## config.mk

```make
export PLATFORM = ihp-sg13g2
export DESIGN_NAME = sonic_vc_demultiplexer
export DESIGN_NICKNAME = d
export VERILOG_FILES = /design/src/rtl/sonic_vc_pkg.sv /design/src/rtl/sonic_vc_demultiplexer_stage.sv /design/src/rtl/sonic_vc_demultiplexer.sv
export SDC_FILE = /design/constraint.sdc
export NUM_CORES = 1
export LEC_CHECK = 0
export BUFFER_PORTS_ARGS = -buffer_cell sg13g2_buf_2
export CORE_ASPECT_RATIO = 2
export CORE_MARGIN = 35
export CORE_UTILIZATION = 45
export DETAILED_ROUTE_END_ITERATION = 10
export GPL_TIMING_DRIVEN = 1
export PLACE_DENSITY = 0.79
export SYNTH_ARGS = -nofsm -noshare
export SYNTH_HDL_FRONTEND = slang
export SYNTH_SLANG_ARGS = --single-unit
```

## constraint.sdc

```tcl
create_clock -name clk -period 5.9 [get_ports clk]
set_input_delay 1.18 -clock clk [delete_from_list [all_inputs] [get_ports clk]]
set_output_delay 1.18 -clock clk [all_outputs]
set_load 0.05 [all_outputs]
```

## src/rtl/sonic_vc_pkg.sv

```systemverilog
// Shared types and constants for the two-output virtual-channel demultiplexer.
// Statistics counters are enabled by defining SONIC_VC_DEMUX_STATS_EN.
package sonic_vc_pkg;

  localparam int unsigned DEF_DATA_WIDTH = 128;
  localparam int unsigned DEF_CNT_WIDTH  = 32;

  // Sideband bits carried alongside data: error, sop, eop, empty.
  localparam int unsigned SIDEBAND_W = 4;

  localparam int unsigned ERR_CH_CHANGE = 0;
  localparam int unsigned ERR_ORPHAN    = 1;

  typedef enum logic {
    IDLE = 1'b0,
    PKT  = 1'b1
  } pkt_state_e;

endpackage

```

## src/rtl/sonic_vc_demultiplexer_stage.sv

```systemverilog
// Single-entry registered output slot with valid/ready handshake.
// Accepts a new beat whenever empty or draining in the same cycle.
module sonic_vc_demultiplexer_stage
  import sonic_vc_pkg::*;
#(
  parameter int unsigned PAYLOAD_WIDTH = DEF_DATA_WIDTH + SIDEBAND_W
) (
  input  logic                     clk,
  input  logic                     rst,
  input  logic                     load_i,
  input  logic [PAYLOAD_WIDTH-1:0] payload_i,
  output logic                     ready_o,
  output logic                     valid_o,
  output logic [PAYLOAD_WIDTH-1:0] payload_o,
  input  logic                     out_ready_i
);

  logic                     valid_q, valid_d;
  logic [PAYLOAD_WIDTH-1:0] payload_q, payload_d;

  always_comb begin
    ready_o   = out_ready_i || !valid_q;
    valid_d   = valid_q;
    payload_d = payload_q;
    if (load_i) begin
      valid_d   = 1'b1;
      payload_d = payload_i;
    end else if (out_ready_i) begin
      valid_d = 1'b0;
    end
  end

  always_ff @(posedge clk or posedge rst) begin
    if (rst) begin
      valid_q   <= 1'b0;
      payload_q <= '0;
    end else begin
      valid_q   <= valid_d;
      payload_q <= payload_d;
    end
  end

  assign valid_o   = valid_q;
  assign payload_o = payload_q;

endmodule

```

## src/rtl/sonic_vc_demultiplexer.sv

```systemverilog
// Packet-aware 1-to-2 stream demultiplexer with sticky error status.
// Per-output packet counters exist only when SONIC_VC_DEMUX_STATS_EN is defined.
module sonic_vc_demultiplexer
  import sonic_vc_pkg::*;
#(
  parameter int unsigned DATA_WIDTH = DEF_DATA_WIDTH,
  parameter int unsigned CNT_WIDTH  = DEF_CNT_WIDTH
) (
  input  logic                  clk,
  input  logic                  reset,
  input  logic                  in_valid,
  output logic                  in_ready,
  input  logic                  in_channel,
  input  logic [DATA_WIDTH-1:0] in_data,
  input  logic                  in_error,
  input  logic                  in_startofpacket,
  input  logic                  in_endofpacket,
  input  logic                  in_empty,
  output logic                  out0_valid,
  input  logic                  out0_ready,
  output logic [DATA_WIDTH-1:0] out0_data,
  output logic                  out0_error,
  output logic                  out0_startofpacket,
  output logic                  out0_endofpacket,
  output logic                  out0_empty,
  output logic                  out1_valid,
  input  logic                  out1_ready,
  output logic [DATA_WIDTH-1:0] out1_data,
  output logic                  out1_error,
  output logic                  out1_startofpacket,
  output logic                  out1_endofpacket,
  output logic                  out1_empty,
  output logic [1:0]            err_status,
  input  logic                  err_clr,
  output logic [CNT_WIDTH-1:0]  pkt_cnt0,
  output logic [CNT_WIDTH-1:0]  pkt_cnt1
);

  localparam int unsigned PW = DATA_WIDTH + SIDEBAND_W;

  pkt_state_e state_q, state_d;
  logic       lock_q, lock_d;
  logic [1:0] err_q, err_d;

  logic          dest, orphan, fire, load0, load1, ch_change;
  logic          st0_ready, st1_ready;
  logic [PW-1:0] in_payload, out0_payload, out1_payload;

  assign in_payload = {in_data, in_error, in_startofpacket, in_endofpacket, in_empty};

  // Orphans are swallowed unconditionally so they can never be stalled by a full slot.
  always_comb begin
    dest   = (state_q == PKT) ? lock_q : in_channel;
    orphan = (state_q == IDLE) && in_valid && !in_startofpacket;
    if (orphan) begin
      in_ready = 1'b1;
    end else begin
      in_ready = dest ? st1_ready : st0_ready;
    end
    fire      = in_valid && in_ready;
    load0     = fire && !orphan && !dest;
    load1     = fire && !orphan && dest;
    ch_change = fire && (state_q == PKT) && (in_channel != lock_q);
  end

  always_comb begin
    state_d = state_q;
    lock_d  = lock_q;
    case (state_q)
      IDLE: begin
        if (fire && !orphan) begin
          lock_d = in_channel;
          if (!in_endofpacket) state_d = PKT;
        end
      end
      PKT: begin
        if (fire && in_endofpacket) state_d = IDLE;
      end
      default: state_d = IDLE;
    endcase
  end

  // Clear is applied first so a coincident error event still lands.
  always_comb begin
    err_d = err_clr ? '0 : err_q;
    if (ch_change)      err_d[ERR_CH_CHANGE] = 1'b1;
    if (fire && orphan) err_d[ERR_ORPHAN]    = 1'b1;
  end

  always_ff @(posedge clk or posedge reset) begin
    if (reset) begin
      state_q <= IDLE;
      lock_q  <= 1'b0;
      err_q   <= '0;
    end else begin
      state_q <= state_d;
      lock_q  <= lock_d;
      err_q   <= err_d;
    end
  end

  assign err_status = err_q;

  sonic_vc_demultiplexer_stage #(
    .PAYLOAD_WIDTH(PW)
  ) u_stage0 (
    .clk        (clk),
    .rst        (reset),
    .load_i     (load0),
    .payload_i  (in_payload),
    .ready_o    (st0_ready),
    .valid_o    (out0_valid),
    .payload_o  (out0_payload),
    .out_ready_i(out0_ready)
  );

  sonic_vc_demultiplexer_stage #(
    .PAYLOAD_WIDTH(PW)
  ) u_stage1 (
    .clk        (clk),
    .rst        (reset),
    .load_i     (load1),
    .payload_i  (in_payload),
    .ready_o    (st1_ready),
    .valid_o    (out1_valid),
    .payload_o  (out1_payload),
    .out_ready_i(out1_ready)
  );

  assign {out0_data, out0_error, out0_startofpacket, out0_endofpacket, out0_empty} = out0_payload;
  assign {out1_data, out1_error, out1_startofpacket, out1_endofpacket, out1_empty} = out1_payload;

`ifdef SONIC_VC_DEMUX_STATS_EN
  logic [CNT_WIDTH-1:0] cnt0_q, cnt0_d, cnt1_q, cnt1_d;

  always_comb begin
    cnt0_d = cnt0_q;
    cnt1_d = cnt1_q;
    if (out0_valid && out0_ready && out0_endofpacket) cnt0_d = cnt0_q + CNT_WIDTH'(1);
    if (out1_valid && out1_ready && out1_endofpacket) cnt1_d = cnt1_q + CNT_WIDTH'(1);
  end

  always_ff @(posedge clk or posedge reset) begin
    if (reset) begin
      cnt0_q <= '0;
      cnt1_q <= '0;
    end else begin
      cnt0_q <= cnt0_d;
      cnt1_q <= cnt1_d;
    end
  end

  assign pkt_cnt0 = cnt0_q;
  assign pkt_cnt1 = cnt1_q;
`else
  assign pkt_cnt0 = '0;
  assign pkt_cnt1 = '0;
`endif

endmodule

```

After elaboration in Yosys (flattened, before gate mapping)
Index checks and enable logic that the tools add are counted.
{ "classes": {"add_sub_neg": 0, "multipliers": 0, "div": 0, "order_cmp": 0, "n_eq_ne": 1, "shifts": 0, "muxes": 14, "bitwise_logic": 1, "n_reduce_logical": 22} }
{ "op_table": {"columns": ["op", "n"], "rows": [
  ["$mux W1", 12],
  ["$logic_and A1 B1 Y1", 10],
  ["$reduce_bool A2 Y1", 4],
  ["$logic_not A1 Y1", 5],
  ["$logic_or A1 B1 Y1", 2],
  ["$mux W2", 1],
  ["$pmux W1 S2", 1],
  ["$reduce_and A2 Y1", 1],
  ["$ne A1 B1 Y1", 1],
  ["$not A1 Y1", 1]
]} }
{ "word_totals": {"reg_bits": 270, "latch_bits": 0, "ramBits": 0, "rom_bits": 0, "input_bits": 139, "output_inout_bits": 333, "elab_cells": 46, "memories": 0} }

Logic depth before layout (Yosys ltp)
Gate-level depths: netlist (run 1).
{ "logic_depth": {"depth_word": 8, "ltp_mapped": 8, "depth_no_buf": 4} }

Cells and area by module
From an unflattened synthesis (run 1), not the netlist that was laid out.
{ "hier_totals": {"cells_unflattened": 667, "area_unflattened_um2": 19825.8} }
{ "modules_own_cells": {"columns": ["mod", "instances", "cells_per_inst", "area_each_um2", "seq_area_each_um2"], "rows": [
  ["sonic_vc_demultiplexer_stage", 2, 283, 9407.7, 6515.5],
  ["sonic_vc_demultiplexer", 1, 101, 1010.5, 196.0]
]} }

Least setup slack after synthesis (run 1)
No wires, ideal clock.
{ "synth_timing": {"path_kind": "input to output", "startpoint": "in in_channel", "endpoint": "out in_ready", "arrival_ns": 1.710, "path_slack_ns": 3.010, "stages": 3, "n_path_buf": 0, "path_cell_list": "mux2_2 mux2_2 a21o_1"} }
{ "synth_via": {"elab_chain_len": 3} }
{ "synth_rtl": {"columns": ["element", "line_no", "rtl"], "rows": [
  ["start: declaration", "sonic_vc_demultiplexer.sv:13", "input logic in_channel,"],
  ["$mux W1", "sonic_vc_demultiplexer.sv:53", "dest = (state_q == PKT) ? lock_q : in_channel;"],
  ["$mux W1", "sonic_vc_demultiplexer.sv:58", "in_ready = dest ? st1_ready : st0_ready;"],
  ["$mux W1", "sonic_vc_demultiplexer.sv:55", "if (orphan) begin"],
  ["end: declaration", "sonic_vc_demultiplexer.sv:12", "output logic in_ready,"]
]} }
No other way between the ends.

Worst setup path in the final report (run 1)
Ends and elaborated chain as after synthesis.

==> results of run 1 <==
metal layers:
layer | GRT usage, % | wire (um) | vias to the layer above
Metal4 | 0 | 278 | 0
Metal2 | 18.05 | 24350 | 3106
Metal1 | - | - | 3408
Metal3 | 14.51 | 25690 | 45
Metal5 | 0 | 0 | -
worst paths after layout:
kind                       slack (ns)  depth (start not counted)                      end           from
setup / recovery                 2.86                          5                 in_ready     in_channel
hold reg to reg                  0.30                          2            err_status[0]  err_status[0]
setup reg to reg                 3.83                          9   u_stage0.payload_o[27]        state_q
max in group asynchronous        3.34                          8  u_stage0.payload_o[110]          reset
hold / removal                   0.30                          2            err_status[0]  err_status[0]
min in group asynchronous        1.19                          2   u_stage0.payload_o[76]          reset
critical path, delay by kind of cell:
kind / cells / cell delay (ns)
compound gates: 1 / 0.12
buf+inv: 2 / 0.21
mux: 2 / 0.34
layout by cell type, fill, tap and decap left out:
cell type / n
and2_2: 1
nand2_1: 1
tielo: 64
a22oi_1: 1
buf_2: 407
nand3_1: 1
nand3b_1: 1
buf_1: 84
nand4_1: 2
nor2_1: 2
mux2_1: 263
inv_2: 2
xor2_1: 1
nand2b_1: 2
nor2b_1: 1
buf_16: 49
dfrbpq_1: 270
mux2_2: 4
inv_1: 2
o21ai_1: 3
a21o_1: 2
and2_1: 1
metrics by stage:
| stage | hold WS (ns) | utilization (%) | std cells | power (uW) | cell area (sq um) |
|---|---|---|---|---|---|
| 2_1_floorplan | 0.3077 | - | 718 | 6281 | 20100 |
| 3_3_place_gp | 0.2845 | 53.75 | 1114 | 7246 | 23050 |
| 3_5_place_dp | 0.3063 | 53.75 | 1114 | 7284 | 23050 |
| 4_1_cts | 0.3158 | 58.95 | 1164 | 9043 | 25280 |
| 5_1_grt | 0.3229 | 58.95 | 1164 | 9282 | 25280 |
| 6_report | 0.3045 | 58.95 | 1164 | 8976 | 25280 |
power groups by stage:
| stage | registers (uW) | logic [uW] | clock network, uW |
|---|---|---|---|
| final | 4020 | 3210 | 1740 |
| after global placement | 4030 | 3220 | 0 |
| after detailed placement | 4040 | 3250 | 0 |
| after global routing | 4100 | 3360 | 1820 |
| after CTS | 4040 | 3240 | 1760 |
| after floorplan | 5480 | 800 | 0 |
cells by family after synthesis:
family,Yosys count
xor+xnor,1
simple gates,12
compound gates,6
flops,270
other cells,1
mux,267
buf+inv,98
cell type report:
cell class              count  area, sq um
clock inverters             1        7.258
inverters                   3        18.14
repair buffers            491         4302
flip-flops and latches    270        13230
clock buffers              49         2223
tie cells                  64        464.5
fillers                  1965        17610
multi-input cells         286         5042
state kept, by name, summed over array words and instances (netlist names):
name                cells
err_status              2
u_stage1.payload_o    132
state_q                 1
u_stage0.payload_o    132
u_stage0.valid_o        1
u_stage1.valid_o        1
lock_q                  1
synthesized netlist by cell type:
| master | number | area [sq um] |
|---|---|---|
| and2_1 | 1 | 9.072 |
| tielo | 1 | 7.258 |
| buf_4 | 7 | 101.6 |
| and2_2 | 1 | 10.89 |
| mux2_1 | 263 | 4772 |
| nand3_1 | 1 | 9.072 |
| nand4_1 | 2 | 21.77 |
| nor2_1 | 2 | 14.52 |
| xor2_1 | 1 | 14.52 |
| nand3b_1 | 1 | 12.70 |
| o21ai_1 | 3 | 27.22 |
| buf_8 | 14 | 330.2 |
| buf_16 | 10 | 453.6 |
| nor2b_1 | 1 | 9.072 |
| mux2_2 | 4 | 79.83 |
| buf_1 | 64 | 464.5 |
| a22oi_1 | 1 | 10.85 |
| nand2_1 | 1 | 7.258 |
| a21o_1 | 2 | 25.40 |
| nand2b_1 | 2 | 18.14 |
| inv_1 | 3 | 16.33 |
| dfrbpq_1 | 270 | 13230 |
==> run metrics, run 1 <==
outcome completed; crit-path max FO 5; Setup CP Type in -> out; final setup vio count 0; largest net degree at the start of global routing 9; Int Power just under 6000 uW; setup ws final roughly 2.9 ns; Hold WC Path Type reg -> reg; ANT nets after route 0; Max H-tree Level 3; Syn Area/Cell 29.99 sq um; max-cap violation count 0; die height 365.5 um; Clk network pwr share between 10% and 20%; Initial Util 45.80%; Worst-path clk slew 0.03 ns; GR Overflow Total 0; TritonCTS clock tree done; n_diodes 0; mux cell area share after synthesis 24.70%; Peak Freq 328.9 MHz; WP data arrival 1.86 ns; clock sinks 270; nets 1,298; CTS Hold Bufs 0; CTS buffer count 43; Rows 77; switching share of power 33.65%; max-fanout violation count 0; Netlist cell types 22; final period utilization between 50% and 60%; register area share after synthesis 67.34%; Final min period 3.041 ns; final setup TNS 0 ns; Max clock buf depth 3; XOR/XNOR Fraction of Synth Area 0.07390%; synthesized instance count 655; post-CTS setup buffer count 0; Comb power frac 35.7%; # DRC 0; worst-margin pin slew 0.2939 ns; core box area between 40,000 and 50,000 sq um; routed length per instance 43.23 um; vias roughly 6,600; # IOs 472; die area between 70,000 and 80,000 sq um; share of layout cells above drive strength 1 roughly 40%; drt pass-1 iters 4; Final Hold Violating Endpoints 0; port bufs 407; max-slew violation count 0; Area growth syn-to-layout 28.72%; GP Congestion 0.6362; Place WS ~2.9 ns; Rel. slew slack 88.28%; peak supply drop 4.058 mV; main combinational cell family by area after synthesis multiplexers; vias per std cell 5.635; post-synthesis compound-gate area fraction 0.3231%; Tot GR Track Use 8.074%; detailed placement HPWL between 40,000 and 50,000 um; CP cell instances buf_2 > mux2_2 > mux2_2 > a21o_1 > buf_2; post-synthesis simple-gate area fraction 0.5727%; Tap Count 0; Clk Latency, worst-skew pair 0.26 ns; CP required 4.72 ns; pwr/cell area 355.0 nW/um^2; DRT Wirelength slightly above 50,000 um; synthesis-stage register bit count 270; skew final slightly above 0.008 ns; vias in the first global route 7,417; Reg power frac 44.8%; first-pass GRT wire length slightly below 70,000 um; Critical-path top delay cell mux2_2; initial antenna violation count 0; crit end category primary output; unrepaired setup endpoints after global routing no; Root Driver buf_16; post-CTS sizing 0; Mapped Area 19,640 sq um; NetSw between 3000 and 4000 uW; 1st-iter DRT viols between 200 and 300; slowest cell delay on critical path 0.21 ns; Ys Warns 1; Static Leakage 1.345 uW; die span in x 217.7 um; crit start category input port
Note: power is estimated with default switching activity, not from simulation.
==> inputs of run 2 (changes only) <==
- ABC_AREA: unset -> 1
- PLACE_DENSITY: 0.79 -> 0.78
- clock period: 5.9 -> 2.7 ns (I/O delays scaled with it)
==> run metrics, run 2 <==
crit-path max FO 8 (+3); commonest cells after routing, fill and taps aside buf_2, nand2_1, dfrbpq_1, nand3_1, buf_1; Tot GR Track Use 8.809% (+0.73 points); Tap Count 0 (unchanged); CTS buffer count 43 (unchanged); max-cap violation count 0 (unchanged); Max clock buf depth 3 (unchanged); post-CTS setup buffer count 0 (unchanged); detailed placement HPWL 47,930 um (+12%); Initial Util 45.57% (-0.23 points); DRT Wirelength 56,820 um (+13%); Ys Warns 1 (unchanged); vias per std cell 5.658 (+0.41%); Rel. slew slack 90.58% (+2.3 points); GR Overflow Total 0 (unchanged); Clk Latency, worst-skew pair 0.26 ns (about the same); Seq. cell area 13,230 sq um (unchanged); peak supply drop 26.49 mV (+550%); synthesis-stage register bit count 270 (unchanged); CTS Hold Bufs 0 (unchanged); slowest cell delay on critical path 0.26 ns (+0.05 ns); vias 8,470 (+29%); area leader, netlist dfrbpq_1; drt pass-1 iters 4 (unchanged); vias in the first global route 9,001 (+21%); fillcell total 2,182 (+11%); footprint of the multi-input gates 5797 sq um (+15%); final setup vio count 0 (unchanged); WP buf/inv 6 (+4); pwr/cell area 753.2 nW/um^2 (+110%); top-area cell type share of the netlist area 64.70% (-2.6 points); die span in x 220.7 um (+1.4%); WP data arrival 1.90 ns (+0.04 ns); Syn Area/Cell 21.27 sq um (-29%); Final min period 1.755 ns; share of layout cells above drive strength 1 31.53% (-8.2 points); outcome completed; commonest non-fill, non-tap cell in the layout buf_2; die area 81,980 sq um (+3.0%); n_diodes 0 (unchanged); Setup CP Type in -> reg; port bufs 407 (unchanged); Rows 79 (+2.6%); Place WS 0.6928 ns (-2.169 ns); most frequent cells after synthesis nand2_1, dfrbpq_1, nand3_1; max-slew violation count 0 (unchanged); Worst-path clk slew 0.02 ns (about the same); final setup TNS 0 ns (unchanged); crit start category input port; Final Hold Violating Endpoints 0 (unchanged); # IOs 472 (unchanged); Critical-path top delay cell buf_1; nets 1,631 (+26%); Mapped Area 20,440 sq um (+4.1%); first-pass GRT wire length 77,760 um (+13%); routed length per instance 37.95 um (-12%); final period utilization 65.00%; initial antenna violation count 0 (unchanged); register area share after synthesis 64.70% (-2.6 points); Final Cell Area 26,490 sq um (+4.8%); skew final 0.005050 ns (-0.003192 ns); clock sinks 270 (unchanged); setup ws final 0.9450 ns (-1.914 ns); Area growth syn-to-layout 29.57%; Hold WC Path Type reg -> reg; dpl cell area 24,260 sq um (+5.2%); Peak Freq 569.8 MHz; Static Leakage 1.376 uW (+2.4%); worst-margin pin slew 0.2362 ns (-0.05771 ns); GP Congestion 0.6249 (-1.8%); commonest register cell after synthesis dfrbpq_1; # DRC 0 (unchanged); CP required 2.84 ns (-1.88 ns); Netlist cell types 20 (-9.1%); 1st-iter DRT viols 431 (+57%); top-count cell post-synth nand2_1; post-CTS sizing 0 (unchanged); crit end category flip-flop; max-fanout violation count 0 (unchanged); synth top area cells dfrbpq_1, mux2_1, nand2_1, nand3_1, buf_1; Max H-tree Level 3 (unchanged); CP cell instances buf_2 > inv_1 > nor3_2 > inv_1 > nand4_1 > buf_2 > buf_1 > buf_1 > mux2_1; critical path's top delay family buffers and inverters; TritonCTS clock tree done; core box area 44,860 sq um (+4.6%); unrepaired setup endpoints after global routing no; largest net degree at the start of global routing 9 (unchanged); die height 371.4 um (+1.6%); ANT nets after route 0 (unchanged); synthesized instance count 961 (+47%); Root Driver buf_16
run 2: cell count changes in the layout (fill, tap and decap cells not counted), sizes merged, moves of 3 or more:
cell	before	now
mux2	267	132
o21ai	3	0
buf	540	595
inv	4	10
nand2	1	276
nand3	1	135
run 2: power breakdown:
part           total, uW  internal, uW  switching (uW)
Sequential          8750          8090             665
Clock               3840          2640            1200
Combinational       7360          2140            5220
run 2: area by class of cell:
cell class / instances / area share [%]
clock buffers: 49 / 8.391
clock inverters: 1 / 0.02740
inverters: 9 / 0.2192
multi-input cells: 558 / 21.89
flip-flops and latches: 270 / 49.94
tie cells: 64 / 1.754
repair buffers: 546 / 17.79
run 2: final timing paths:
kind / from / to / slack (ns) / cells after the start
worst max-delay path: in_valid / u_stage1.payload_o[57] / 0.95 / 9
worst min-delay path: u_stage0.payload_o[131] / u_stage0.payload_o[131] / 0.28 / 2
worst max register to register: state_q / u_stage0.payload_o[51] / 1.08 / 10
worst min register to register: u_stage0.payload_o[131] / u_stage0.payload_o[131] / 0.28 / 2
max in group asynchronous: reset / u_stage1.payload_o[65] / 1.42 / 5
min in group asynchronous: reset / u_stage1.payload_o[34] / 0.70 / 3
run 2: cell families (layout without fill, tap and decap cells):
| family | count (synthesis) | after routing | share of synthesized area (%) |
|---|---|---|---|
| AO/OA/AOI/OAI | 2 | 2 | 0.1065 |
| buffers and inverters | 132 | 605 | 6.905 |
| flip-flops | 270 | 270 | 64.70 |
| multiplexers | 132 | 132 | 11.72 |
| other | 1 | 64 | 0.03550 |
| XOR/XNOR | 1 | 1 | 0.07100 |
| AND/OR/NAND/NOR | 423 | 423 | 16.46 |
run 2: worst register-to-register path, stage by stage (launching register included):
cell and delay [ns]:
dfrbpq_1 0.26, inv_2 0.08, nand2_2 0.05, nand2_2 0.08
inv_2 0.08, buf_1 0.19, buf_1 0.21, buf_1 0.17
buf_1 0.19, nand3_1 0.13, nand2_1 0.06
run 2: routing by layer:
metal / wire [um] / GRT usage [%]
Metal5: 0 / 0
Metal2: 27460 / 19.95
Metal3: 28330 / 15.40
Metal4: 1024 / 0.3000
run 2: through the flow:
step                      power [uW]  hold WS, ns  cells  util (%)
after floorplan                13780       0.2936   1024         -
after detailed placement       16190       0.2776   1447     54.07
after CTS                      20080       0.2850   1497     59.04
after global routing           20670       0.2981   1497     59.04
after global placement         16060       0.2741   1447     54.07
final                          19950       0.2813   1497     59.04
==> inputs of run 3 (changes only) <==
- CORE_UTILIZATION: 45 -> 50
- PLACE_DENSITY: 0.78 -> 0.82
- clock period: 2.7 -> 1.8 ns (I/O delays scaled with it)
==> run metrics, run 3 (synthesized netlist as in run 2, its figures left out) <==
commonest non-fill, non-tap cell in the layout buf_2; Worst-path clk slew 0.02 ns (about the same); core box area 39,880 sq um (-11%); Seq. cell area 13,230 sq um (unchanged); max-slew violation count 0 (unchanged); Max H-tree Level 3 (unchanged); n_diodes 0 (unchanged); fillcell total 1,738 (-20%); drt pass-1 iters 4 (unchanged); first-pass GRT wire length 80,400 um (+3.4%); Peak Freq 669.1 MHz; unrepaired setup endpoints after global routing no; Final Hold Violating Endpoints 0 (unchanged); Area growth syn-to-layout 30.88%; final setup TNS 0 ns (unchanged); max-fanout violation count 0 (unchanged); CTS buffer count 43 (unchanged); crit start category flip-flop; CTS Hold Bufs 0 (unchanged); Tap Count 0 (unchanged); Worst R2R Setup Slack 0.31 ns (-0.77 ns); nets 1,652 (+1.3%); vias in the first global route 9,114 (+1.3%); Root Driver buf_16; vias 8,574 (+1.2%); crit path to u_stage0.payload_o[81]; FF-to-FF End u_stage0.payload_o[81]; footprint of the multi-input gates 5797 sq um (unchanged); peak supply drop 16.24 mV (-39%); skew final 0.007177 ns (+0.002127 ns); Rel. slew slack 89.59% (-1.0 points); ANT nets after route 0 (unchanged); die area 75,810 sq um (-7.5%); GR Overflow Total 0 (unchanged); Hold Startpoint in_data[49]; final period utilization 83.03%; Final min period 1.494 ns; share of layout cells above drive strength 1 32.15% (+0.62 points); outcome completed; commonest cells after routing, fill and taps aside buf_2, nand2_1, dfrbpq_1, buf_1, nand3_1; initial antenna violation count 0 (unchanged); Max clock buf depth 3 (unchanged); Hold Worst Slack 0.2808 ns (-0.0004460 ns); TritonCTS clock tree done; worst-margin pin slew 0.2611 ns (+0.02495 ns); final setup vio count 0 (unchanged); Setup CP Type reg -> reg; max-cap violation count 0 (unchanged); DRT Wirelength 58,020 um (+2.1%); GP Congestion 0.6103 (-2.3%); vias per std cell 5.648 (-0.17%); largest net degree at the start of global routing 9 (unchanged); WP data arrival 1.63 ns (-0.27 ns); clock sinks 270 (unchanged); Tot GR Track Use 9.741% (+0.93 points); CP required 1.94 ns (-0.90 ns); reg2reg start state_q; # DRC 0 (unchanged); post-CTS setup buffer count 0 (unchanged); 1st-iter DRT viols 443 (+2.8%); Initial Util 51.26% (+5.7 points); # IOs 472 (unchanged); pwr/cell area 1124 nW/um^2 (+49%); Clk Latency, worst-skew pair 0.26 ns (about the same); crit-path max FO 8 (unchanged); crit end category flip-flop; Reg2Reg Depth 10 (unchanged); Power Total 30,060 uW (+51%); post-CTS sizing 0 (unchanged); port bufs 407 (unchanged); Rows 74 (-6.3%); die span in x 213.0 um (-3.5%); Hold WC Path Type in -> reg; Static Leakage 1.059 uW (-23%); die height 356.0 um (-4.2%); routed length per instance 38.22 um (+0.70%); detailed placement HPWL 48,380 um (+0.93%); Setup crit start state_q
-- run 3: worst min path at each step --
| stage | slack [ns] | to | cells after the start |
|---|---|---|---|
| after floorplan | 0.29 | lock_q | 2 |
| final | 0.28 | u_stage0.payload_o[53] | 3 |
| after detailed placement | 0.28 | u_stage0.payload_o[53] | 2 |
| after global placement | 0.27 | u_stage0.payload_o[87] | 2 |
| after CTS | 0.24 | u_stage0.payload_o[53] | 3 |
| after global routing | 0.23 | u_stage0.payload_o[48] | 3 |
-- run 3: power breakdown --
group	switching [uW]	internal, uW
clock	1790	3960
combinational	7880	3270
sequential	1030	12100
total	10700	19400
-- run 3: worst max-delay path, stage by stage (launching register included) --
cell      delay (ns)
dfrbpq_1        0.25
inv_2           0.07
nand2_2         0.05
nand2_2         0.07
nand2_1         0.06
nand2_2         0.07
nor3_2          0.17
buf_1           0.22
buf_1           0.22
nand3_1         0.12
nand2_1         0.07
-- run 3: layer usage --
metal | wire length [um] | up-vias | global-route usage (%) | part of all wire [%]
Metal1 | - | 4387 | - | -
Metal4 | 867 | 2 | 0.06799 | 1.5
Metal2 | 28130 | 4058 | 22.15 | 48
Metal3 | 29010 | 127 | 17.15 | 50
Metal5 | 12 | - | 0 | 0.021
-- run 3: through the flow --
| stage | util (%) | area (sq um) | setup slack, ns | cells |
|---|---|---|---|---|
| 4_1_cts | 67.09 | 26760 | 0.2795 | 1518 |
| 5_1_grt | 67.09 | 26760 | 0.1353 | 1518 |
| 3_3_place_gp | 61.50 | 24530 | 0.1705 | 1468 |
| 2_1_floorplan | - | 20910 | 0.04907 | 1024 |
| 6_report | 67.09 | 26760 | 0.3055 | 1518 |
| 3_5_place_dp | 61.50 | 24530 | 0.1542 | 1468 |
-- run 3: area by class of cell --
type	count	area share [%]
Sequential cell	270	49.44
Multi-Input combinational cell	558	21.67
Timing Repair Buffer	567	18.61
Clock buffer	49	8.307
Tie cell	64	1.736
Inverter	9	0.2170
Clock inverter	1	0.02713
